Note: the PDK is modified. The flow below ran on ASAP7 with modified .lib files, in which the cells' delays, pin capacitances and power were randomly rescaled. The results are therefore not those of the original ASAP7. The other PDK files (.lef, .gds, wire RC) are unchanged.

<file path="src/rtl/rv32i_fetch_unit.sv">
// rv32i_fetch_unit: RV32I instruction fetch with req/gnt/rvalid imem port, credit-limited prefetch and redirect flush
// Ports:
//   clk_i, resetn_i                  clock, asynchronous active-low reset
//   stall_i, redirect_i              decode stall, branch/jump restart
//   redirect_pc_i                    restart target (low two bits ignored)
//   imem_req_o/addr_o/gnt_i          request channel, address is the fetch PC
//   imem_rvalid_i/rdata_i            in-order response channel
//   instr_valid_o/instr_o/instr_pc_o buffered instruction to decode (NOP when empty)
//   proto_err_o                      sticky: response seen with nothing outstanding
module rv32i_fetch_unit #(
  parameter logic [31:0] RESET_PC   = 32'h0000_0000,
  parameter int          FIFO_DEPTH = 2,
  parameter int          MAX_OUTST  = 2
) (
  input  logic        clk_i,
  input  logic        resetn_i,
  input  logic        stall_i,
  input  logic        redirect_i,
  input  logic [31:0] redirect_pc_i,
  output logic        imem_req_o,
  output logic [31:0] imem_addr_o,
  input  logic        imem_gnt_i,
  input  logic        imem_rvalid_i,
  input  logic [31:0] imem_rdata_i,
  output logic        instr_valid_o,
  output logic [31:0] instr_o,
  output logic [31:0] instr_pc_o,
  output logic        proto_err_o
);
  localparam int OW = $clog2(MAX_OUTST + 1);
  localparam int CW = $clog2(FIFO_DEPTH + 1);
  localparam int SW = CW + 1;
  localparam int PW = $clog2(FIFO_DEPTH);
  localparam logic [31:0] NOP = 32'h0000_0013;
  logic [31:0] fetch_pc;
  logic [OW-1:0] outst, outst_n, discard;
  logic [CW-1:0] cnt;
  logic [PW-1:0] wr, rd, pq_wr, pq_rd;
  logic [31:0] data_q [FIFO_DEPTH];
  logic [31:0] pc_q [FIFO_DEPTH];
  logic [31:0] pq [FIFO_DEPTH];
  logic fire, rv_ok, push, pop, perr;
  logic unused_pc_lo;
  assign unused_pc_lo = ^redirect_pc_i[1:0];
  // Credits count both in-flight requests and buffered words so every response has a slot.
  assign imem_req_o = resetn_i && (outst < OW'(MAX_OUTST)) &&
                      ((SW'(outst) + SW'(cnt)) < SW'(FIFO_DEPTH));
  assign imem_addr_o = fetch_pc;
  assign fire = imem_req_o && imem_gnt_i;
  assign rv_ok = imem_rvalid_i && (outst != '0);
  assign push = rv_ok && !redirect_i && (discard == '0);
  assign pop = instr_valid_o && !stall_i && !redirect_i;
  assign outst_n = outst + OW'(fire) - OW'(rv_ok);
  assign instr_valid_o = cnt != '0;
  assign instr_o = instr_valid_o ? data_q[rd] : NOP;
  assign instr_pc_o = instr_valid_o ? pc_q[rd] : 32'h0;
  assign proto_err_o = perr;
  always_ff @(posedge clk_i or negedge resetn_i) begin
    if (!resetn_i) begin
      fetch_pc <= RESET_PC;
      outst <= '0;
      discard <= '0;
      cnt <= '0;
      wr <= '0;
      rd <= '0;
      pq_wr <= '0;
      pq_rd <= '0;
      perr <= 1'b0;
    end else begin
      outst <= outst_n;
      perr <= perr | (imem_rvalid_i && (outst == '0));
      pq_wr <= pq_wr + PW'(fire);
      pq_rd <= pq_rd + PW'(rv_ok);
      if (redirect_i) begin
        // Everything still in flight after this edge belongs to the old path.
        fetch_pc <= {redirect_pc_i[31:2], 2'b00};
        discard <= outst_n;
        cnt <= '0;
        rd <= wr;
      end else begin
        if (fire) fetch_pc <= fetch_pc + 32'd4;
        if (rv_ok && (discard != '0)) discard <= discard - OW'(1);
        wr <= wr + PW'(push);
        rd <= rd + PW'(pop);
        cnt <= cnt + CW'(push) - CW'(pop);
      end
    end
  end
  // Pending-PC queue tags each response with the address it was fetched from.
  always_ff @(posedge clk_i) begin
    if (fire) pq[pq_wr] <= fetch_pc;
    if (push) begin
      data_q[wr] <= imem_rdata_i;
      pc_q[wr] <= pq[pq_rd];
    end
  end
endmodule

</file>
<file path="config.mk">
export PLATFORM = asap7
export DESIGN_NAME = rv32i_fetch_unit
export DESIGN_NICKNAME = d
export VERILOG_FILES = /design/src/rtl/rv32i_fetch_unit.sv
export SDC_FILE = /design/constraint.sdc
export NUM_CORES = 1
export LEC_CHECK = 0
export BUFFER_PORTS_ARGS = -buffer_cell BUFx4_ASAP7_75t_R
export CAP_MARGIN = 40
export CORE_MARGIN = 2.5
export CORE_UTILIZATION = 50
export CORNER = TC
export CTS_CLUSTER_DIAMETER = 15
export DETAILED_ROUTE_END_ITERATION = 10
export PLACE_DENSITY = 0.81
export SLEW_MARGIN = 20
export SYNTH_ARGS = -nofsm -noshare
export SYNTH_HDL_FRONTEND = slang
export SYNTH_SLANG_ARGS = --single-unit
export TC_NLDM_LIB_FILES = /design/modified/asap7sc7p5t_AO_RVT_TT_nldm_211120.lib /design/modified/asap7sc7p5t_INVBUF_RVT_TT_nldm_220122.lib /design/modified/asap7sc7p5t_OA_RVT_TT_nldm_211120.lib /design/modified/asap7sc7p5t_SIMPLE_RVT_TT_nldm_211120.lib /design/modified/asap7sc7p5t_SEQ_RVT_TT_nldm_220123.lib
</file>
<file path="constraint.sdc">
# times in ps, capacitances in fF
create_clock -name clk_i -period 250 [get_ports clk_i]
set_input_delay 12.5 -clock clk_i [delete_from_list [all_inputs] [get_ports clk_i]]
set_output_delay 12.5 -clock clk_i [all_outputs]
set_load 0.5 [all_outputs]
</file>
<file path="asap7_excerpts/config.mk">
# Some lines of asap7/config.mk
# A value set with ?= is a default, which the design's own settings replace.
export DONT_USE_CELLS          = *x1p*_ASAP7* *xp*_ASAP7*
export DONT_USE_CELLS          += SDF* ICG*
export PLACE_DENSITY ?= 0.60
export MIN_ROUTING_LAYER       ?= M2
export MIN_CLK_ROUTING_LAYER   ?= M4
export MAX_ROUTING_LAYER       ?= M7
</file>
<file path="asap7_excerpts/tech.lef">
# Some lines of asap7/lef/asap7_tech_1x_201209.lef
LAYER M2
  TYPE ROUTING ;
  DIRECTION HORIZONTAL ;
  WIDTH 0.018 ;
  PITCH 0.045 0.036 ;
END M2
LAYER M3
  TYPE ROUTING ;
  DIRECTION VERTICAL ;
  PITCH 0.036 ;
  WIDTH 0.018 ;
END M3
LAYER M4
  TYPE ROUTING ;
  DIRECTION HORIZONTAL ;
  PITCH 0.048 ;
  WIDTH 0.024 ;
END M4
LAYER M5
  TYPE ROUTING ;
  DIRECTION VERTICAL ;
  PITCH 0.048 ;
  WIDTH 0.024 ;
END M5
LAYER M6
  TYPE ROUTING ;
  DIRECTION HORIZONTAL ;
  PITCH 0.064 ;
  WIDTH 0.032 ;
END M6
LAYER M7
  TYPE ROUTING ;
  DIRECTION VERTICAL ;
  PITCH 0.064 ;
  WIDTH 0.032 ;
  TYPE ROUTING ;
  DIRECTION VERTICAL ;
END M7
# Some lines of asap7/lef/asap7sc7p5t_28_R_1x_220121a.lef
SITE asap7sc7p5t
  CLASS CORE ;
  SIZE 0.054 BY 0.270 ;
END asap7sc7p5t
</file>
<file path="asap7_excerpts/setRC.tcl">
# Some lines of asap7/setRC.tcl
# kohm/um and fF/um, for estimates until the routed wires are extracted.
set_layer_rc -layer M2 -resistance 4.62311E-02 -capacitance 1.84542E-01
set_layer_rc -layer M3 -resistance 3.63251E-02 -capacitance 1.53955E-01
set_layer_rc -layer M4 -resistance 2.03083E-02 -capacitance 1.89434E-01
set_layer_rc -layer M5 -resistance 1.93005E-02 -capacitance 1.71593E-01
set_layer_rc -layer M6 -resistance 1.18619E-02 -capacitance 1.76146E-01
set_layer_rc -layer M7 -resistance 1.25311E-02 -capacitance 1.47030E-01
set_wire_rc -signal -resistance 3.23151E-02 -capacitance 1.73323E-01
set_wire_rc -clock -resistance 5.13971E-02 -capacitance 1.44549E-01
</file>
<file path="asap7_excerpts/modified/cells.lib">
/* Modified .lib (not the original ASAP7 values) */
/* An excerpt, not the whole library; the values are the modified ones that the flow read. It holds,
   for a selection of cell families, the type with the most instances after synthesis of run 1. It
   also covers part of the worst setup path after synthesis of run 1. Delay tables are given for
   some arcs of that path, cut to the rows and columns near its slews and loads. Where several
   tables fit an arc's edges, the slowest sets its delay; tables that set no delay on this path are
   left out. Further tables are examples, with their first few index points only. All files have the
   units and conditions of the first. Everything else is left out. */
/* /design/modified/asap7sc7p5t_AO_RVT_TT_nldm_211120.lib (modified) */
library (asap7sc7p5t_AO_RVT_TT_nldm_211120) {
  delay_model : table_lookup;
  capacitive_load_unit (1,ff);
  leakage_power_unit : "1pW";
  time_unit : "1ps";
  voltage_unit : "1V";
  input_threshold_pct_fall : 50;
  input_threshold_pct_rise : 50;
  nom_voltage : 0.7;
  output_threshold_pct_fall : 50;
  output_threshold_pct_rise : 50;
  slew_lower_threshold_pct_fall : 10;
  slew_lower_threshold_pct_rise : 10;
  slew_upper_threshold_pct_fall : 90;
  slew_upper_threshold_pct_rise : 90;
  lu_table_template (delay_template_7x7_x1) {
    variable_1 : input_net_transition;
    variable_2 : total_output_net_capacitance;
  }
  power_lut_template (power_template_7x7_x1) {
    variable_1 : input_transition_time;
    variable_2 : total_output_net_capacitance;
  }
  cell (AO21x1_ASAP7_75t_R) {
    area : 0.08748;
    leakage_power () {
      value : 67.9465;
    }
    pin (Y) {
      direction : output;
      function : "(A1 * A2) + (B)";
      timing () {
        related_pin : "A1";
        timing_sense : positive_unate;
        timing_type : combinational;
        cell_rise (delay_template_7x7_x1) {
          index_1 ("5, 10, 20");
          index_2 ("0.72, 1.44, 2.88");
          values ( \
            "15.3139, 18.3197, 23.7814", \
            "16.3315, 19.3358, 24.7925", \
            "18.2006, 21.2081, 26.6759" \
          );
        }
      }
      internal_power () {
        related_pin : "B";
        when : "(!A1 * !A2)";
        rise_power (power_template_7x7_x1) {
          index_1 ("5, 10");
          index_2 ("0.72, 1.44");
          values ( \
            "0.149587, 0.155586", \
            "0.14343, 0.149091" \
          );
        }
      }
    }
    pin (A1) {
      direction : input;
      capacitance : 0.722832;
      rise_capacitance : 0.722832;
      fall_capacitance : 0.711723;
    }
    pin (A2) {
      direction : input;
      capacitance : 0.741026;
      rise_capacitance : 0.741026;
      fall_capacitance : 0.740493;
    }
    pin (B) {
      direction : input;
      capacitance : 0.741958;
      rise_capacitance : 0.733863;
      fall_capacitance : 0.741958;
    }
  }
}
/* /design/modified/asap7sc7p5t_INVBUF_RVT_TT_nldm_220122.lib (modified) */
library (asap7sc7p5t_INVBUF_RVT_TT_nldm_211120) {
  lu_table_template (delay_template_7x7_x1) {
    variable_1 : input_net_transition;
    variable_2 : total_output_net_capacitance;
  }
  cell (BUFx2_ASAP7_75t_R) {
    area : 0.0729;
    leakage_power () {
      value : 111.869;
    }
    pin (Y) {
      direction : output;
      function : "A";
      timing () {
        related_pin : "A";
        timing_sense : positive_unate;
        timing_type : combinational;
        cell_fall (delay_template_7x7_x1) {
          index_1 ("5, 10, 20");
          index_2 ("5.76, 11.52");
          values ( \
            "16.0683, 21.8752", \
            "17.0929, 22.9001", \
            "19.2093, 25.0777" \
          );
        }
      }
    }
    pin (A) {
      direction : input;
      capacitance : 0.59305;
      rise_capacitance : 0.59305;
      fall_capacitance : 0.592995;
    }
  }
  cell (INVx1_ASAP7_75t_R) {
    area : 0.04374;
    leakage_power () {
      value : 25.0678;
    }
    pin (Y) {
      direction : output;
      function : "!A";
      timing () {
        related_pin : "A";
        timing_sense : negative_unate;
        timing_type : combinational;
        cell_rise (delay_template_7x7_x1) {
          index_1 ("5, 10");
          index_2 ("0.72, 1.44");
          values ( \
            "6.21643, 8.85712", \
            "7.82942, 10.4543" \
          );
        }
      }
    }
    pin (A) {
      direction : input;
      capacitance : 0.793508;
      rise_capacitance : 0.793508;
      fall_capacitance : 0.793148;
    }
  }
}
/* /design/modified/asap7sc7p5t_OA_RVT_TT_nldm_211120.lib (modified) */
library (asap7sc7p5t_OA_RVT_TT_nldm_211120) {
  lu_table_template (delay_template_7x7_x1) {
    variable_1 : input_net_transition;
    variable_2 : total_output_net_capacitance;
  }
  cell (OA211x2_ASAP7_75t_R) {
    area : 0.11664;
    pin (Y) {
      direction : output;
      function : "(A1 * B * C) + (A2 * B * C)";
      timing () {
        related_pin : "C";
        timing_sense : positive_unate;
        timing_type : combinational;
        when : "(A1 * !A2 * B)";
        cell_rise (delay_template_7x7_x1) {
          index_1 ("5, 10, 20");
          index_2 ("1.44, 2.88");
          values ( \
            "18.2533, 21.0301", \
            "18.9599, 21.7427", \
            "20.2061, 22.9829" \
          );
        }
      }
    }
    pin (A1) {
      direction : input;
      capacitance : 0.678448;
      rise_capacitance : 0.671541;
      fall_capacitance : 0.678448;
    }
    pin (A2) {
      direction : input;
      capacitance : 0.718502;
      rise_capacitance : 0.718145;
      fall_capacitance : 0.718502;
    }
    pin (B) {
      direction : input;
      capacitance : 0.547399;
      rise_capacitance : 0.547399;
      fall_capacitance : 0.538693;
    }
    pin (C) {
      direction : input;
      capacitance : 0.562191;
      rise_capacitance : 0.562191;
      fall_capacitance : 0.55024;
    }
  }
  cell (OA21x2_ASAP7_75t_R) {
    area : 0.10206;
    leakage_power () {
      value : 112.028;
    }
    pin (Y) {
      direction : output;
      function : "(A1 * B) + (A2 * B)";
    }
    pin (A1) {
      direction : input;
      capacitance : 0.771011;
      rise_capacitance : 0.760532;
      fall_capacitance : 0.771011;
    }
    pin (A2) {
      direction : input;
      capacitance : 0.812998;
      rise_capacitance : 0.811654;
      fall_capacitance : 0.812998;
    }
    pin (B) {
      direction : input;
      capacitance : 0.795989;
      rise_capacitance : 0.795989;
      fall_capacitance : 0.785504;
    }
  }
  cell (OAI21x1_ASAP7_75t_R) {
    area : 0.11664;
    pin (Y) {
      direction : output;
      function : "(!A1 * !A2) + (!B)";
      timing () {
        related_pin : "B";
        timing_sense : negative_unate;
        timing_type : combinational;
        when : "(!A1 * A2)";
        cell_fall (delay_template_7x7_x1) {
          index_1 ("20, 40");
          index_2 ("1.44, 2.88, 5.76");
          values ( \
            "10.0542, 12.9799, 18.469", \
            "13.0271, 16.7919, 23.0376" \
          );
        }
      }
    }
    pin (A1) {
      direction : input;
      capacitance : 1.54624;
      rise_capacitance : 1.54624;
      fall_capacitance : 1.5249;
    }
    pin (A2) {
      direction : input;
      capacitance : 1.32397;
      rise_capacitance : 1.32397;
      fall_capacitance : 1.32387;
    }
    pin (B) {
      direction : input;
      capacitance : 1.73846;
      rise_capacitance : 1.73548;
      fall_capacitance : 1.73846;
    }
  }
}
/* /design/modified/asap7sc7p5t_SIMPLE_RVT_TT_nldm_211120.lib (modified) */
library (asap7sc7p5t_SIMPLE_RVT_TT_nldm_211120) {
  lu_table_template (delay_template_7x7_x1) {
    variable_1 : input_net_transition;
    variable_2 : total_output_net_capacitance;
  }
  power_lut_template (power_template_7x7_x1) {
    variable_1 : input_transition_time;
    variable_2 : total_output_net_capacitance;
  }
  cell (AND2x2_ASAP7_75t_R) {
    area : 0.08748;
    leakage_power () {
      value : 73.3951;
    }
    pin (Y) {
      direction : output;
      function : "(A * B)";
      timing () {
        related_pin : "A";
        timing_sense : positive_unate;
        timing_type : combinational;
        cell_rise (delay_template_7x7_x1) {
          index_1 ("5, 10");
          index_2 ("1.44, 2.88");
          values ( \
            "17.267, 20.451", \
            "18.3433, 21.5178" \
          );
        }
      }
    }
    pin (A) {
      direction : input;
      capacitance : 0.44466;
      rise_capacitance : 0.44466;
      fall_capacitance : 0.432495;
    }
    pin (B) {
      direction : input;
      capacitance : 0.484216;
      rise_capacitance : 0.483943;
      fall_capacitance : 0.484216;
    }
  }
  cell (NAND2x1_ASAP7_75t_R) {
    area : 0.08748;
    leakage_power () {
      value : 45.6178;
    }
    pin (Y) {
      direction : output;
      function : "(!A) + (!B)";
      internal_power () {
        related_pin : "B";
        rise_power (power_template_7x7_x1) {
          index_1 ("5, 10, 20");
          index_2 ("0.72, 1.44, 2.88");
          values ( \
            "0.226857, 0.235881, 0.24319", \
            "0.217932, 0.225003, 0.233181", \
            "0.209104, 0.214483, 0.222632" \
          );
        }
      }
    }
    pin (A) {
      direction : input;
      capacitance : 1.19812;
      rise_capacitance : 1.19812;
      fall_capacitance : 1.1543;
    }
    pin (B) {
      direction : input;
      capacitance : 1.1983;
      rise_capacitance : 1.1965;
      fall_capacitance : 1.1983;
    }
  }
  cell (NAND3x1_ASAP7_75t_R) {
    area : 0.16038;
    pin (Y) {
      direction : output;
      function : "(!A) + (!B) + (!C)";
      timing () {
        related_pin : "C";
        timing_sense : negative_unate;
        timing_type : combinational;
        cell_rise (delay_template_7x7_x1) {
          index_1 ("5, 10, 20");
          index_2 ("0.72, 1.44");
          values ( \
            "8.8851, 10.7569", \
            "9.91107, 11.8305", \
            "12.2023, 14.0363" \
          );
        }
      }
    }
    pin (A) {
      direction : input;
      capacitance : 1.56523;
      rise_capacitance : 1.56391;
      fall_capacitance : 1.56523;
    }
    pin (B) {
      direction : input;
      capacitance : 1.525;
      rise_capacitance : 1.525;
      fall_capacitance : 1.46068;
    }
    pin (C) {
      direction : input;
      capacitance : 1.46168;
      rise_capacitance : 1.46168;
      fall_capacitance : 1.39128;
    }
  }
  cell (NOR2x1_ASAP7_75t_R) {
    area : 0.08748;
    leakage_power () {
      value : 77.9597;
    }
    pin (Y) {
      direction : output;
      function : "(!A * !B)";
      timing () {
        related_pin : "A";
        timing_sense : negative_unate;
        timing_type : combinational;
        cell_rise (delay_template_7x7_x1) {
          index_1 ("5, 10, 20");
          index_2 ("0.72, 1.44");
          values ( \
            "8.9263, 11.6247", \
            "10.3724, 13.0921", \
            "12.6685, 15.6948" \
          );
        }
      }
    }
    pin (A) {
      direction : input;
      capacitance : 1.23167;
      rise_capacitance : 1.1854;
      fall_capacitance : 1.23167;
    }
    pin (B) {
      direction : input;
      capacitance : 1.25113;
      rise_capacitance : 1.25113;
      fall_capacitance : 1.24809;
    }
  }
  cell (OR3x1_ASAP7_75t_R) {
    area : 0.08748;
    leakage_power () {
      value : 79.0292;
    }
    pin (Y) {
      direction : output;
      function : "(A) + (B) + (C)";
    }
    pin (A) {
      direction : input;
      capacitance : 0.810367;
      rise_capacitance : 0.810367;
      fall_capacitance : 0.807494;
    }
    pin (B) {
      direction : input;
      capacitance : 0.757695;
      rise_capacitance : 0.742188;
      fall_capacitance : 0.757695;
    }
    pin (C) {
      direction : input;
      capacitance : 0.758087;
      rise_capacitance : 0.741133;
      fall_capacitance : 0.758087;
    }
  }
  cell (OR5x1_ASAP7_75t_R) {
    area : 0.11664;
    pin (Y) {
      direction : output;
      function : "(A) + (B) + (C) + (D) + (E)";
      timing () {
        related_pin : "B";
        timing_sense : positive_unate;
        timing_type : combinational;
        cell_fall (delay_template_7x7_x1) {
          index_1 ("20, 40");
          index_2 ("1.44, 2.88");
          values ( \
            "31.2098, 35.9209", \
            "34.0215, 38.7286" \
          );
        }
      }
    }
    pin (A) {
      direction : input;
      capacitance : 0.707826;
      rise_capacitance : 0.707826;
      fall_capacitance : 0.705957;
    }
    pin (B) {
      direction : input;
      capacitance : 0.643444;
      rise_capacitance : 0.627674;
      fall_capacitance : 0.643444;
    }
    pin (C) {
      direction : input;
      capacitance : 0.641168;
      rise_capacitance : 0.624946;
      fall_capacitance : 0.641168;
    }
    pin (D) {
      direction : input;
      capacitance : 0.642031;
      rise_capacitance : 0.626146;
      fall_capacitance : 0.642031;
    }
    pin (E) {
      direction : input;
      capacitance : 0.693143;
      rise_capacitance : 0.676107;
      fall_capacitance : 0.693143;
    }
  }
  cell (TIEHIx1_ASAP7_75t_R) {
    area : 0.04374;
    leakage_power () {
      value : 0.806686;
    }
    pin (H) {
      direction : output;
      function : "1";
    }
  }
  cell (XNOR2x2_ASAP7_75t_R) {
    area : 0.16038;
    leakage_power () {
      value : 222.345;
    }
    pin (Y) {
      direction : output;
      function : "(A * B) + (!A * !B)";
      timing () {
        related_pin : "A";
        timing_sense : positive_unate;
        timing_type : combinational;
        when : "B";
        cell_rise (delay_template_7x7_x1) {
          index_1 ("5, 10");
          index_2 ("1.44, 2.88, 5.76");
          values ( \
            "15.6409, 18.2805, 22.8136", \
            "16.4655, 19.1048, 23.6388" \
          );
        }
      }
    }
    pin (A) {
      direction : input;
      capacitance : 1.245;
      rise_capacitance : 1.23954;
      fall_capacitance : 1.245;
    }
    pin (B) {
      direction : input;
      capacitance : 1.20365;
      rise_capacitance : 1.20365;
      fall_capacitance : 1.06979;
    }
  }
}
/* /design/modified/asap7sc7p5t_SEQ_RVT_TT_nldm_220123.lib (modified) */
library (asap7sc7p5t_SEQ_RVT_TT_nldm_220123) {
  lu_table_template (delay_template_7x7) {
    variable_1 : input_net_transition;
    variable_2 : total_output_net_capacitance;
  }
  power_lut_template (passive_power_template_7x1) {
    variable_1 : input_transition_time;
  }
  cell (DFFASRHQNx1_ASAP7_75t_R) {
    area : 0.37908;
    pin (QN) {
      direction : output;
      function : "IQN";
      timing () {
        related_pin : "CLK";
        timing_sense : non_unate;
        timing_type : rising_edge;
        cell_rise (delay_template_7x7) {
          index_1 ("5, 10");
          index_2 ("5.76, 11.52, 23.04");
          values ( \
            "41.9276, 54.7951, 79.1772", \
            "42.8444, 55.712, 80.0936" \
          );
        }
      }
    }
    pin (CLK) {
      direction : input;
      capacitance : 0.486044;
      rise_capacitance : 0.486044;
      fall_capacitance : 0.484151;
    }
    pin (D) {
      direction : input;
      capacitance : 0.589763;
      rise_capacitance : 0.589763;
      fall_capacitance : 0.586693;
    }
    pin (RESETN) {
      direction : input;
      capacitance : 0.776779;
      rise_capacitance : 0.776779;
      fall_capacitance : 0.77419;
    }
    pin (SETN) {
      direction : input;
      capacitance : 1.13342;
      rise_capacitance : 1.1311;
      fall_capacitance : 1.13342;
    }
    ff (IQN,IQNN) {
      clear : "!SETN";
      clocked_on : "CLK";
      next_state : "!D";
      preset : "!RESETN";
    }
  }
  cell (DFFHQNx1_ASAP7_75t_R) {
    area : 0.2916;
    leakage_power () {
      value : 192.979;
    }
    pin (QN) {
      direction : output;
      function : "IQN";
    }
    pin (CLK) {
      direction : input;
      capacitance : 0.498473;
      rise_capacitance : 0.49819;
      fall_capacitance : 0.498473;
      internal_power () {
        when : "(!D * !QN)";
        fall_power (passive_power_template_7x1) {
          index_1 ("5, 10");
          values ( \
            "0.711558, 0.707302" \
          );
        }
      }
    }
    pin (D) {
      direction : input;
      capacitance : 0.586763;
      rise_capacitance : 0.586763;
      fall_capacitance : 0.583491;
    }
    ff (IQN,IQNN) {
      clocked_on : "CLK";
      next_state : "!D";
    }
  }
}
</file>
The following results are with the modified .lib, not the original.
### After elaboration in Yosys (flattened, before gate mapping)

Memory sizes are Yosys's and may differ from the RTL's.
Index checks and enable logic that the tools add are counted.

* bits in writable memories: 192
* word-level logic and storage cells: 57
* input bits: 70
* memories: 3
* register bits: 43
* output and inout bits: 99

Memory list
* data_q: depth 2, bits a word 32, read ports 1, clocked after memory_dff 0, write ports 1, line 39 `logic [31:0] data_q [FIFO_DEPTH];`
* pc_q: depth 2, bits a word 32, read ports 1, clocked after memory_dff 0, write ports 1, line 40 `logic [31:0] pc_q [FIFO_DEPTH];`
* pq: depth 2, bits a word 32, read ports 1, clocked after memory_dff 0, write ports 1, line 41 `logic [31:0] pq [FIFO_DEPTH];`

* add/subtract/negate cells: 11
* $lt $le $gt $ge: 2
* bitwise operators: 1
* reduce and logical (&&, ||, !) cells: 19
* muxes and demuxes: 12

Operator list (number)
* 32-bit two-way mux: 4
* 32-bit by 3-bit adder with 32-bit output (second input constant): 1
* 1-bit logical AND: 10
* 2-bit nonzero test: 5
* 2-bit two-way mux: 3
* 1-bit two-way mux: 5
* 1-bit adder: 4
* 2-bit by 1-bit adder with 2-bit output: 2
* 2-bit logical NOT: 2
* 2-bit by 1-bit subtractor with 2-bit output: 2
* 2-bit by 2-bit adder with 3-bit output: 1
* 3-bit by 2-bit less-than comparator with 1-bit output (second input constant): 1
* 1-bit logical NOT: 2
* 2-bit less-than comparator (second input constant): 1
* 2-bit by 1-bit subtractor with 2-bit output (second input constant): 1
* 1-bit OR: 1

### Logic depth before layout (Yosys ltp)

Gate-level depths: netlist of run 1.

* word-level depth: 7
* gate-level depth with buffers: 8

### Worst setup path after synthesis of run 1

OpenSTA, ideal clock, no wires.

* path kind: reg2reg
* start: reg outst[1]
* end: reg fetch_pc[25] (netlist: imem_addr_o[25])
* setup time: 9.8 ps
* path buffers: 2
* cell stages (with the launch flop): 8
* setup slack: 50.3 ps
* data arrival time: 189.8 ps
* cell sequence: DFFASRHQNx1 OAI21x1 OR3x1 BUFx2 BUFx2 OR5x1 NAND3x1 OA211x2

* longest elaborated chain between the ends: 5
* elaborated cells on any way between the ends: 7
* classes of those cells: add/sub: 1; order compare: 2; reduce/logical: 4

RTL lines
* from (decl): line 36 `logic [OW-1:0] outst, outst_n, discard;`
* from (signal assigned): line 70 `outst <= outst_n;`
* 2-bit by 2-bit adder with 3-bit output / 2-bit less-than comparator (equally long branches): line 47, 46
* 3-bit by 2-bit less-than comparator with 1-bit output / 1-bit logical AND (equally long branches): line 47, 46
* 1-bit logical AND (*): line 46 `assign imem_req_o = resetn_i && (outst < OW'(MAX_OUTST)) &&`
* 1-bit logical AND (*): line 49 `assign fire = imem_req_o && imem_gnt_i;`
* 2-bit nonzero test (no source line) (*)
* to (signal assigned): line 76 `fetch_pc <= {redirect_pc_i[31:2], 2'b00};`
* to (signal assigned): line 81 `if (fire) fetch_pc <= fetch_pc + 32'd4;`
* to (decl): line 35 `logic [31:0] fetch_pc;`

Mark *: on every way between the ends. The rest lies on a longest branch, timed or not.
A chain may end at the register's enable or synchronous reset.

### Final worst setup path of run 1

* start: reg outst[0]
* end: mem data_q[0][30]

* longest elaborated chain between the ends: 6

RTL lines
* 2-bit nonzero test: line 50 `assign rv_ok = imem_rvalid_i && (outst != '0);`
* 1-bit logical AND: line 50
* 1-bit logical AND (2 in series): line 51 `assign push = rv_ok && !redirect_i && (discard == '0);`
* 1-bit two-way mux: line 92 `if (push) begin`
* 1-bit two-way mux (implied by the code): line 93 `data_q[wr] <= imem_rdata_i;`
* to (decl): line 39

Every way passes these cells.

### Cells and area after synthesis of run 1, for the excerpt's cell types

Cells by type
* DFFHQNx1: number 184, area of all instances 53.654 sq um
* AO21x1: number 152, area of all instances 13.297 sq um
* NAND2x1: number 132, area of all instances 11.547 sq um
* NOR2x1: number 130, area of all instances 11.372 sq um
* INVx1: number 127, area of all instances 5.555 sq um
* OA21x2: number 96, area of all instances 9.798 sq um
* OA211x2: number 62, area of all instances 7.232 sq um
* BUFx2: number 61, area of all instances 4.447 sq um
* OR3x1: number 45, area of all instances 3.937 sq um
* DFFASRHQNx1: number 41, area of all instances 15.542 sq um
* AND2x2: number 25, area of all instances 2.187 sq um
* XNOR2x2: number 19, area of all instances 3.047 sq um
* OAI21x1: number 10, area of all instances 1.166 sq um
* OR5x1: number 10, area of all instances 1.166 sq um
* NAND3x1: number 1, area of all instances 0.160 sq um
* TIEHIx1: number 1, area of all instances 0.044 sq um
* types not in the excerpt (23): number 82, area of all instances 11.256 sq um
* all cells: number 1178, area of all instances 155.408 sq um

### Worst setup path after synthesis of run 1, arc by arc

OpenSTA, ideal clock, no wires.

* path kind: reg2reg
* launch clock arrival: 0.0 ps

Arc by arc
* DFFASRHQNx1: pins CLK to QN, edges rise to rise, input slew 0.0 ps, fanout 4, load capacitance 6.25 fF, cell delay 42.1 ps, arrival at the output 42.1 ps
* OAI21x1: pins B to Y, edges rise to fall, input slew 35.6 ps, fanout 5, load capacitance 4.94 fF, cell delay 20.3 ps, arrival at the output 62.4 ps
* OR3x1: pins C to Y, edges fall to fall, input slew 26.5 ps, fanout 1, load capacitance 0.59 fF, cell delay 20.6 ps, arrival at the output 83.0 ps
* BUFx2: pins A to Y, edges fall to fall, input slew 7.3 ps, fanout 10, load capacitance 8.46 fF, cell delay 19.3 ps, arrival at the output 102.3 ps
* BUFx2: pins A to Y, edges fall to fall, input slew 19.5 ps, fanout 10, load capacitance 9.23 fF, cell delay 22.6 ps, arrival at the output 124.9 ps
* OR5x1: pins B to Y, edges fall to fall, input slew 21.0 ps, fanout 2, load capacitance 2.73 fF, cell delay 35.6 ps, arrival at the output 160.5 ps
* NAND3x1: pins C to Y, edges fall to rise, input slew 19.8 ps, fanout 1, load capacitance 0.56 fF, cell delay 11.8 ps, arrival at the output 172.3 ps
* OA211x2: pins C to Y, edges rise to rise, input slew 12.0 ps, fanout 1, load capacitance 0.59 fF, cell delay 17.6 ps, arrival at the output 189.8 ps

* data arrival time: 189.8 ps
* data required time: 240.2 ps
* setup slack: 50.3 ps

The following results are with the modified .lib, not the original.
==> key figures, run 1 <==
Route
  • Via count: approximately 11000
  • DRT antenna net count: 0
  • Wire length per cell: around 2 um
  • Via/cell ratio: approximately 6.7
  • Drt first pass iters: 4
  • Residual DRC count: 0
  • M3 wire length: 1570 um
  • M2 WL: 1280 um
  • Routed length on M4: around 460 um
  • Starting DRT DRC Count: 186
  • Detailed-route wire length: between 3000 and 4000 um

Cells and area
  • Finished Core Util: a little under two thirds
  • Fill count: about 1500
  • Register area: between 60 and 70 sq um
  • Share of cells above drive strength 1: between 40% and 50%
  • Area of the multi-input gates: around 71 sq um
  • Final nets: 1623
  • P&R area growth vs syn: 24.1%
  • Ant diodes: 0

Synthesis
  • Top-area cell type share of the netlist area: roughly a third
  • Seq/Total Area, Yosys: 44.5%
  • Synth Cell Area: between 150 and 200 sq um
  • Post-Synthesis Cells: between 1000 and 1500
  • Top_reg_cell synth: DFFHQNx1
  • Synth Register Bits: between 200 and 250
  • Area contributors post-synth: DFFHQNx1 35%, DFFASRHQNx1 10%, AO21x1 8.6%, NAND2x1 7.4%, NOR2x1 7.3%
  • Async SR Flop Fraction: a little under a fifth
  • Biggest area consumer among synthesized cells: DFFHQNx1
  • Count of cell types in the netlist: 39
  • Yosys warnings: 1
  • Avg Synthesized Cell Area: between 0.1 and 0.15 sq um

Timing
  • RSZ-0062 raised after global routing: false
  • Slew headroom: between 40% and 50%
  • Crit share post-route: ~95%
  • Post-route minimum period: around 240 ps
  • Setup TNS Final: 0 ps
  • Slew @ Worst Pin: between 150 and 200 ps
  • Slew Limit Fails: 0
  • Fin Clk Skew: between 4 and 5 ps
  • Final hold violation count: 0
  • Max frequency: 4200 MHz
  • Final setup fails: 0
  • Fin worst setup slack: between 10 and 15 ps

Outcome
  • Status: finished, final reports clean

Floorplan
  • Die width: between 20 and 25 um
  • Initial Util: 51.2%
  • Die Y-Extent: ~23 um
  • I/O pin count: ~170
  • Die ar.: between 500 and 600 sq um
  • # rows: between 60 and 70
  • Core box area: approximately 300 sq um

Global routing
  • GRT Residual Overflow: 0
  • First-pass GRT wire length: roughly 5300 um
  • Vias in the first global route: 10300
  • Largest net degree at the start of global routing: 87
  • GRT Util Overall: between 7 and 8%

Placed design
  • Buffers added on ports: about 160
  • Setup WS pre-CTS: 31.6 ps
  • Post-DP HPWL: ~2300 um
  • Global placer's final weighted congestion: ~0.54

Clock tree
  • Num Clock Sinks: 225
  • Root Driver: BUFx4
  • H-tree depth: 1
  • Max Root-Sink Buffers: 3
  • Worst skew pair latency: around 57 ps
  • CTS tree: built
  • Worst-path clk slew: 10 ps
  • Total CTS buffers: 26
  • Postcts setup bufs: 0

Critical path
  • Arr. time, crit path: around 290 ps
  • Critical Path End Type: flip-flop
  • Worst Setup Path Type: flip-flop to flip-flop
  • Critical Path RT: 304 ps
  • Worst setup SP type: flip-flop
  • CP max FO: 31

Min path
  • Worst hold path type: primary input to asynchronous set/reset pin

Power
  • Overall power: between 0.006 and 0.007 W
  • Maximum vdd drop: 9110 uV
  • Leakage: between 100 and 150 nW
  • PD cells: ~33000 mW/mm^2

Run
  • Max Cap Viol: 0
## state kept, by name, summed over array words and instances, names as in the netlist
name / flops
rd: 1
cnt: 2
pq_wr: 1
discard: 2
imem_addr_o: 30
outst: 2
pq_rd: 1
pc_q: 60
wr: 1
data_q: 64
pq: 60
proto_err_o: 1
## timing repair
action,4_1_cts,5_1_grt
endpoints found under the hold margin,139,11
hold buffers,190,10
gates resized for setup,0,0
## power by group
part | total (W) | switching, W | leakage, nW | internal [W]
Combinational | 0.00260 | 0.00112 | 77.5 | 0.00148
Clock | 0.000882 | 0.000382 | 6.38 | 0.000500
Sequential | 0.00286 | 0.000441 | 41.4 | 0.00242
Total | 0.00634 | 0.00194 | 125 | 0.00440
## cells in the mapped netlist, types with 2 or more instances
cell           n
AND3x1         5
AO22x2         2
AND2x4         2
OR2x2          6
AO31x2         2
AOI221x1       2
AO21x1       152
OA21x2        96
AND2x2        25
NAND2x1      132
XNOR2x1        3
OR5x1         10
BUFx4f         5
OR4x1         16
DFFHQNx1     184
BUFx6f         7
DFFASRHQNx1   41
BUFx12f        9
XNOR2x2       19
AO21x2         2
AOI211x1       2
NOR2x1       130
OAI21x1       10
OA211x2       62
INVx1        127
NOR3x1         2
OR3x1         45
BUFx2         61
BUFx3          9
## worst paths after layout
kind                                 startpoint         endpoint  slack (ps)  cells after the start
worst max-delay path                   outst[0]    data_q[0][30]          12                      7
worst min-delay path                   resetn_i  imem_addr_o[25]       0.004                      4
worst max register to register         outst[0]    data_q[0][30]          12                      7
worst min register to register      proto_err_o      proto_err_o          32                      1
max in group asynchronous              resetn_i  imem_addr_o[11]         219                      4
min in group clk_i              imem_rdata_i[4]     data_q[1][4]           3                      4
## metal layers
metal / track usage (%) / part of all wire [%]
M7: 0 / 0
M6: 0 / 0
M3: 15.3 / 46
M2: 17.4 / 38
M4: 3.67 / 13
M5: 1.45 / 2.9
## cell families after synthesis
logic type	count (synthesis)	synth area share, %
compound gates	333	21.6
xor+xnor	22	2.30
buf+inv	219	9.53
flops	225	44.5
other cells	2	0.0563
simple gates	377	22.0
## critical path, cell delays in order (launching register included)
cell	delay, ps
DFFASRHQNx1	46
NAND2x2	16
AND5x2	43
AND2x4	40
BUFx10	23
NOR2x1	16
AO21x1	22
BUFx2	11
## cell type report
cell class / instances / area share [%]
Tie cell: 45 / 1.02
Tap cell: 128 / 1.94
Clock inverter: 4 / 0.121
Timing Repair Buffer: 395 / 18.1
Clock buffer: 41 / 3.05
Sequential cell: 225 / 35.9
Multi-Input combinational cell: 732 / 37.0
Inverter: 128 / 2.91
## cell usage in the layout (no fill, tap or decap), types with 3 or more instances in the layout
cell type,count
INVx2,5
TIELOx1,4
AND3x1,5
XNOR2x2,19
OAI21x1,10
BUFx3,18
BUFx6f,14
XNOR2x1,3
DFFASRHQNx1,41
OA21x2,96
NOR2x1,130
OR5x1,10
BUFx2,209
INVx1,127
BUFx8,27
BUFx4,167
OR2x2,6
DFFHQNx1,184
AO21x1,152
TIEHIx1,41
OR3x1,45
OR4x1,16
NAND2x1,132
OA211x2,62
AND2x2,25
## metrics by stage
step / std cells / hold slack [ps] / area (sq um)
floorplan: 1221 / 1.28 / 157
global placement: 1453 / 31.1 / 172
detailed placement: 1453 / 31.3 / 172
CTS: 1688 / 0.000548 / 192
global route: 1698 / -0.751 / 193
finish: 1698 / 0.00404 / 193
Note: power is estimated with default switching activity, not from simulation.
==> run 2: changes to the inputs <==
--- a/config.mk
+++ b/config.mk
@@ -12,7 +12,7 @@
 export CORNER = TC
 export CTS_CLUSTER_DIAMETER = 15
 export DETAILED_ROUTE_END_ITERATION = 10
-export PLACE_DENSITY = 0.81
+export PLACE_DENSITY = 0.71
 export SLEW_MARGIN = 20
 export SYNTH_ARGS = -nofsm -noshare
 export SYNTH_HDL_FRONTEND = slang
The following results are with the modified .lib, not the original.
==> key figures, run 2 (synthesis gave the netlist of run 1 again) <==
Route
  • DRT antenna net count: 0 (unchanged)
  • Wire length per cell: 1.97 um (-1.6%)
  • Residual DRC count: 0 (unchanged)
  • Via/cell ratio: 6.60 (-1.2%)
  • Detailed-route wire length: 3350 um (-1.6%)
  • Via count: 11200 (-1.2%)
  • Drt first pass iters: 4 (unchanged)
  • Starting DRT DRC Count: 169 (-9.1%)

Global routing
  • Largest net degree at the start of global routing: 83 (-4.6%)
  • M4 usage: 3.50% (-0.17 points)
  • M2 Usage GRT: 17.6% (+0.25 points)
  • Top Usage Layer GRT: M2
  • GRT Util Overall: 7.66% (-0.11 points)
  • Vias in the first global route: 10200 (-0.64%)
  • GRT Residual Overflow: 0 (unchanged)
  • First-pass GRT wire length: 5210 um (-1.6%)
  • M3 usage: 14.8% (-0.54 points)

Min path
  • Worst hold path type: primary input to asynchronous set/reset pin

Critical path
  • Worst setup SP type: flip-flop
  • Critical Path RT: 302 ps (-2 ps)
  • Cell Chain, Critical Path: NAND2x2, AND5x2, AND2x4, BUFx6f, NOR2x1, AO21x1, BUFx2
  • R2R Setup Slk: 11 ps (about the same)
  • Critical Path End Type: flip-flop
  • R2R cell count: 7 (unchanged)
  • CP max FO: 34 (+9.7%)
  • Worst Setup Path Type: flip-flop to flip-flop
  • Worst setup path startpoint: outst[0]
  • Arr. time, crit path: 291 ps (about the same)
  • Critical register-to-register path startpoint: outst[0]
  • Crit-path max cell delay: 51 ps (+6 ps)
  • Reg-to-Reg End: data_q[1][27]
  • Slowest cell on crit path: AND5x2

Power
  • Maximum vdd drop: 11300 uV (+24%)
  • Leakage: 125 nW (-0.40%)
  • Sw Share: 30.5% (-0.061 points)
  • Sequential cell fraction of total power: 44.8% (-0.3 points)
  • PD cells: 33100 mW/mm^2 (+0.54%)
  • Comb power frac: 40.7% (-0.3 points)
  • Clock power share: 14.5% (+0.6 points)
  • Int Pwr: 0.00443 W (+0.71%)
  • Sw power: 0.00195 W (+0.43%)

Timing
  • Slew Limit Fails: 0 (unchanged)
  • RSZ-0062 raised after global routing: false
  • Fin worst setup slack: 10.9 ps (-1.18 ps)
  • Final setup fails: 0 (unchanged)
  • Slew @ Worst Pin: 112 ps (-51.7 ps)
  • Post-route minimum period: 239 ps (+1.18 ps)
  • Slew headroom: 64.9% (+16 points)
  • Max frequency: 4180 MHz (-0.50%)
  • Worst hold slack: -0.893 ps (-0.897 ps)
  • Fin Clk Skew: 5.38 ps (+0.930 ps)
  • Final hold violation count: 1 (+1)
  • Crit share post-route: 95.7% (+0.47 points)
  • Setup TNS Final: 0 ps (unchanged)

Placed design
  • Post-DP HPWL: 2280 um (+0.68%)
  • Global placer's final weighted congestion: 0.530 (-2.7%)
  • Setup WS pre-CTS: 27.6 ps (-4.03 ps)
  • Buffers added on ports: 162 (unchanged)

Floorplan
  • Die ar.: 512 sq um (unchanged)
  • Die width: 22.6 um (unchanged)
  • # rows: 64 (unchanged)
  • Initial Util: 51.2% (unchanged)
  • Die Y-Extent: 22.6 um (unchanged)
  • Core box area: 303 sq um (unchanged)
  • I/O pin count: 169 (unchanged)

Cells and area
  • Commonest non-fill, non-tap cell in the layout: BUFx2
  • Commonest non-fill, non-tap cells in the layout: 204 x BUFx2, 184 x DFFHQNx1, 165 x BUFx4
  • P&R area growth vs syn: 24.2% (about the same)
  • Largest regs: data_q (64), pc_q (60), pq (60)
  • Ant diodes: 0 (unchanged)
  • Final nets: 1620 (-0.18%)
  • Max reg flops: 64 (unchanged)
  • Fill count: 1654 (+9.9%)
  • Biggest register: data_q
  • Share of cells above drive strength 1: 42.0% (unchanged)

Outcome
  • Failing checks: negative hold slack
  • Status: complete, but fails checks

Clock tree
  • Num Clock Sinks: 225 (unchanged)
  • CTS tree: built
  • Worst skew pair latency: 58 ps (about the same)
  • Worst-path clk slew: 10 ps (about the same)
  • Total CTS buffers: 26 (unchanged)
  • Root Driver: BUFx4
  • Max Root-Sink Buffers: 3 (unchanged)
  • H-tree depth: 1 (unchanged)

Run
  • Max Cap Viol: 0 (unchanged)
## run 2: final cells by class
type	count	area, sq um	share of cell area (%)
tie	45	1.97	1.02
multi-input combinational	732	71.3	36.9
clock buffer	39	6.02	3.12
timing repair buffer	392	34.6	17.9
inverter	128	5.61	2.91
tap	128	3.73	1.93
sequential	225	69.2	35.8
clock inverter	9	0.583	0.302
## run 2: repair_timing
action                     4_1_cts  5_1_grt
hold buffers                   189       11
setup buffers                    0        1
hold endpoints to repair       139       11
setup endpoints to repair        0        1
resized for setup                0        0
## run 2: layer usage
| layer | routed length (um) | vias up |
|---|---|---|
| M6 | 0 | 0 |
| M4 | 404 | 99 |
| M7 | 0 | - |
| M2 | 1320 | 6017 |
| M5 | 93 | 0 |
| M1 | - | 4554 |
| M3 | 1540 | 543 |
## run 2: power by group through the flow
stage / sequential [W] / combinational, W / clock (W)
2_1_floorplan: 0.00284 / 0.00213 / 0
3_3_place_gp: 0.00289 / 0.00241 / 0
3_5_place_dp: 0.00290 / 0.00242 / 0
4_1_cts: 0.00287 / 0.00259 / 0.000938
5_1_grt: 0.00289 / 0.00272 / 0.000975
6_report: 0.00286 / 0.00260 / 0.000927
## run 2: worst max-delay path by stage
stage,endpoint,slack (ps),depth (start not counted)
2_1_floorplan,imem_addr_o[25],50,7
3_3_place_gp,data_q[1][30],32,6
3_5_place_dp,data_q[1][6],28,6
4_1_cts,data_q[1][27],18,7
5_1_grt,data_q[1][28],4,7
6_report,data_q[1][27],11,7
## run 2: critical path: cells and delay by family, from the launching register on
kind | cells | cell delay, ps
simple gates | 4 | 118
flops | 1 | 46
buf+inv | 2 | 35
compound gates | 1 | 21
## run 2: through the flow
stage                     power (W)  util (%)  hold WS (ps)  std cells  area, sq um
final                       0.00638      63.7        -0.893       1698          193
after global routing        0.00658      63.7        0.0430       1698          193
after CTS                   0.00639      63.4        0.0517       1686          192
after detailed placement    0.00532      56.6          30.7       1449          172
after global placement      0.00530      56.6          30.2       1449          172
after floorplan             0.00497         -          1.28       1221          157
==> run 3: changes to the inputs <==
--- a/config.mk
+++ b/config.mk
@@ -8,11 +8,11 @@
 export BUFFER_PORTS_ARGS = -buffer_cell BUFx4_ASAP7_75t_R
 export CAP_MARGIN = 40
 export CORE_MARGIN = 2.5
-export CORE_UTILIZATION = 50
+export CORE_UTILIZATION = 58
 export CORNER = TC
 export CTS_CLUSTER_DIAMETER = 15
 export DETAILED_ROUTE_END_ITERATION = 10
-export PLACE_DENSITY = 0.71
+export PLACE_DENSITY = 0.81
 export SLEW_MARGIN = 20
 export SYNTH_ARGS = -nofsm -noshare
 export SYNTH_HDL_FRONTEND = slang
The following results are with the modified .lib, not the original.
==> key figures, run 3 (synthesis gave the netlist of run 1 again) <==
Clock tree
  • Root Driver: BUFx4
  • Total CTS buffers: 25 (-3.8%)
  • Hold_buf cts: 141 (-25%)
  • Max Root-Sink Buffers: 3 (unchanged)
  • H-tree depth: 1 (unchanged)
  • Worst-path clk slew: 10 ps (about the same)
  • Worst skew pair latency: 56 ps (about the same)
  • CTS tree: built
  • Postcts setup bufs: 0 (unchanged)
  • Num Clock Sinks: 225 (unchanged)
  • Post-CTS sizing: 0 (unchanged)

Power
  • PD cells: 33200 mW/mm^2 (+0.41%)
  • Leakage: 121 nW (-3.3%)
  • Maximum vdd drop: 19200 uV (+70%)

Critical path
  • Cell Chain, Critical Path: NAND2x2, AND5x2, AND2x4, BUFx6f, NOR2x1, AO21x1, BUFx2
  • Crit-path max cell delay: 51 ps (about the same)
  • Worst setup SP type: flip-flop
  • CP max FO: 40 (+18%)
  • Slowest cell on crit path: AND5x2
  • Worst Setup Path Type: flip-flop to flip-flop
  • Delay-heaviest family, CP: simple AND/OR/NAND/NOR gates
  • Critical Path RT: 302 ps (about the same)
  • Critical Path End Type: flip-flop
  • Arr. time, crit path: 306 ps (+15 ps)
  • Buf/Inv on CP: 2 (unchanged)

Floorplan
  • Initial Util: 59.8% (+8.6 points)
  • Die width: 21.4 um (-5.6%)
  • Core box area: 260 sq um (-14%)
  • I/O pin count: 169 (unchanged)
  • Die ar.: 457 sq um (-11%)
  • # rows: 59 (-7.8%)
  • Die Y-Extent: 21.4 um (-5.6%)

Timing
  • RSZ-0062 raised after global routing: false
  • Fin worst setup slack: -4.00 ps (-14.9 ps)
  • Slew @ Worst Pin: 123 ps (+10.6 ps)
  • Crit share post-route: 102% (+5.9 points)
  • Slew headroom: 61.5% (-3.3 points)
  • Post-route minimum period: 254 ps (+14.9 ps)
  • Final hold violation count: 0 (-1)
  • Max frequency: 3940 MHz (-5.9%)
  • Fin Clk Skew: 4.71 ps (-0.669 ps)
  • Final setup fails: 1 (+1)
  • Slew Limit Fails: 0 (unchanged)

Route
  • Residual DRC count: 0 (unchanged)
  • Via/cell ratio: 6.68 (+1.1%)
  • M2 WL: 1220 um (-7.4%)
  • Via count: 10900 (-2.8%)
  • Drt first pass iters: 4 (unchanged)
  • DRT antenna net count: 0 (unchanged)
  • Starting DRT DRC Count: 237 (+40%)
  • Wire length per cell: 1.97 um (about the same)
  • M3 wire length: 1470 um (-4.6%)
  • Routed length on M4: 448 um (+11%)
  • Detailed-route wire length: 3220 um (-3.9%)

Cells and area
  • Biggest register: data_q
  • P&R area growth vs syn: 21.1%
  • Commonest non-fill, non-tap cells in the layout: 184 x DFFHQNx1, 166 x BUFx4, 164 x BUFx2
  • Largest regs: data_q (64), pc_q (60), pq (60)
  • Max reg flops: 64 (unchanged)
  • Final nets: 1566 (-3.3%)
  • Commonest non-fill, non-tap cell in the layout: DFFHQNx1
  • Ant diodes: 0 (unchanged)
  • Finished Core Util: 72.4% (+8.8 points)
  • Non-Filler Instances: 1632 (-3.9%)
  • Share of cells above drive strength 1: 39.8% (-2.1 points)

Run
  • Max Cap Viol: 0 (unchanged)

Global routing
  • Largest net degree at the start of global routing: 62 (-25%)
  • Vias in the first global route: 10100 (-1.8%)
  • First-pass GRT wire length: 5070 um (-2.7%)
  • GRT Residual Overflow: 0 (unchanged)
  • GRT Util Overall: 8.23% (+0.56 points)

Outcome
  • Failing checks: negative setup slack
  • Status: complete, but fails checks

Placed design
  • Buffers added on ports: 162 (unchanged)
  • DP Cell Count: 1434 (-1.0%)
  • Global placer's final weighted congestion: 0.518 (-2.2%)
  • Post-DP HPWL: 2220 um (-2.5%)

Min path
  • Worst hold path type: primary input to asynchronous set/reset pin
==> run 3: per-layer routing <==
layer	vias up	share of wire (%)	global-route usage (%)
M1	4445	-	-
M2	5704	38	18.9
M3	657	46	15.9
M4	94	14	3.84
M5	0	2.7	1.53
M6	0	0	0
M7	-	0	0
==> run 3: worst paths after layout <==
| kind | end | cells after the start | slack (ps) | start |
|---|---|---|---|---|
| worst max register to register | data_q[0][12] | 7 | -4 | outst[0] |
| worst min-delay path | imem_addr_o[24] | 4 | 2 | resetn_i |
| min in group clk_i | cnt[1] | 5 | 3 | stall_i |
| worst max-delay path | data_q[0][12] | 7 | -4 | outst[0] |
| max in group asynchronous | imem_addr_o[9] | 4 | 219 | resetn_i |
| worst min register to register | proto_err_o | 1 | 31 | proto_err_o |
==> run 3: tightest hold or removal path: stages <==
cell,delay [ps]
BUFx2,9
BUFx4,14
BUFx2,10
BUFx3,29
==> run 3: cell type report <==
type                    count  area (sq um)
fillers                  1314          71.6
multi-input cells         732          71.3
flip-flops and latches    225          69.2
repair buffers            339          30.4
clock buffers              44          6.17
inverters                 128          5.61
well taps                 118          3.44
tie cells                  45          1.97
clock inverters             1        0.0583
==> run 3: power breakdown <==
group          total (W)  internal, W  leakage (nW)  switching (W)
Sequential       0.00287      0.00242          41.4       0.000448
Clock           0.000891     0.000515          6.54       0.000376
Combinational    0.00249      0.00141          72.7        0.00107
==> run 3: metrics by stage <==
stage                     setup TNS, ps  total power (W)  worst slack (ps)  cell area [sq um]  hold WS (ps)
after floorplan                       0          0.00497              50.3                157          1.28
after global placement                0          0.00527              26.8                171          30.2
after detailed placement              0          0.00529              24.5                171          30.6
after CTS                             0          0.00626              13.3                187       0.00394
after global routing                  0          0.00644              1.47                188        -0.110
final                             -4.00          0.00625             -4.00                188          2.47
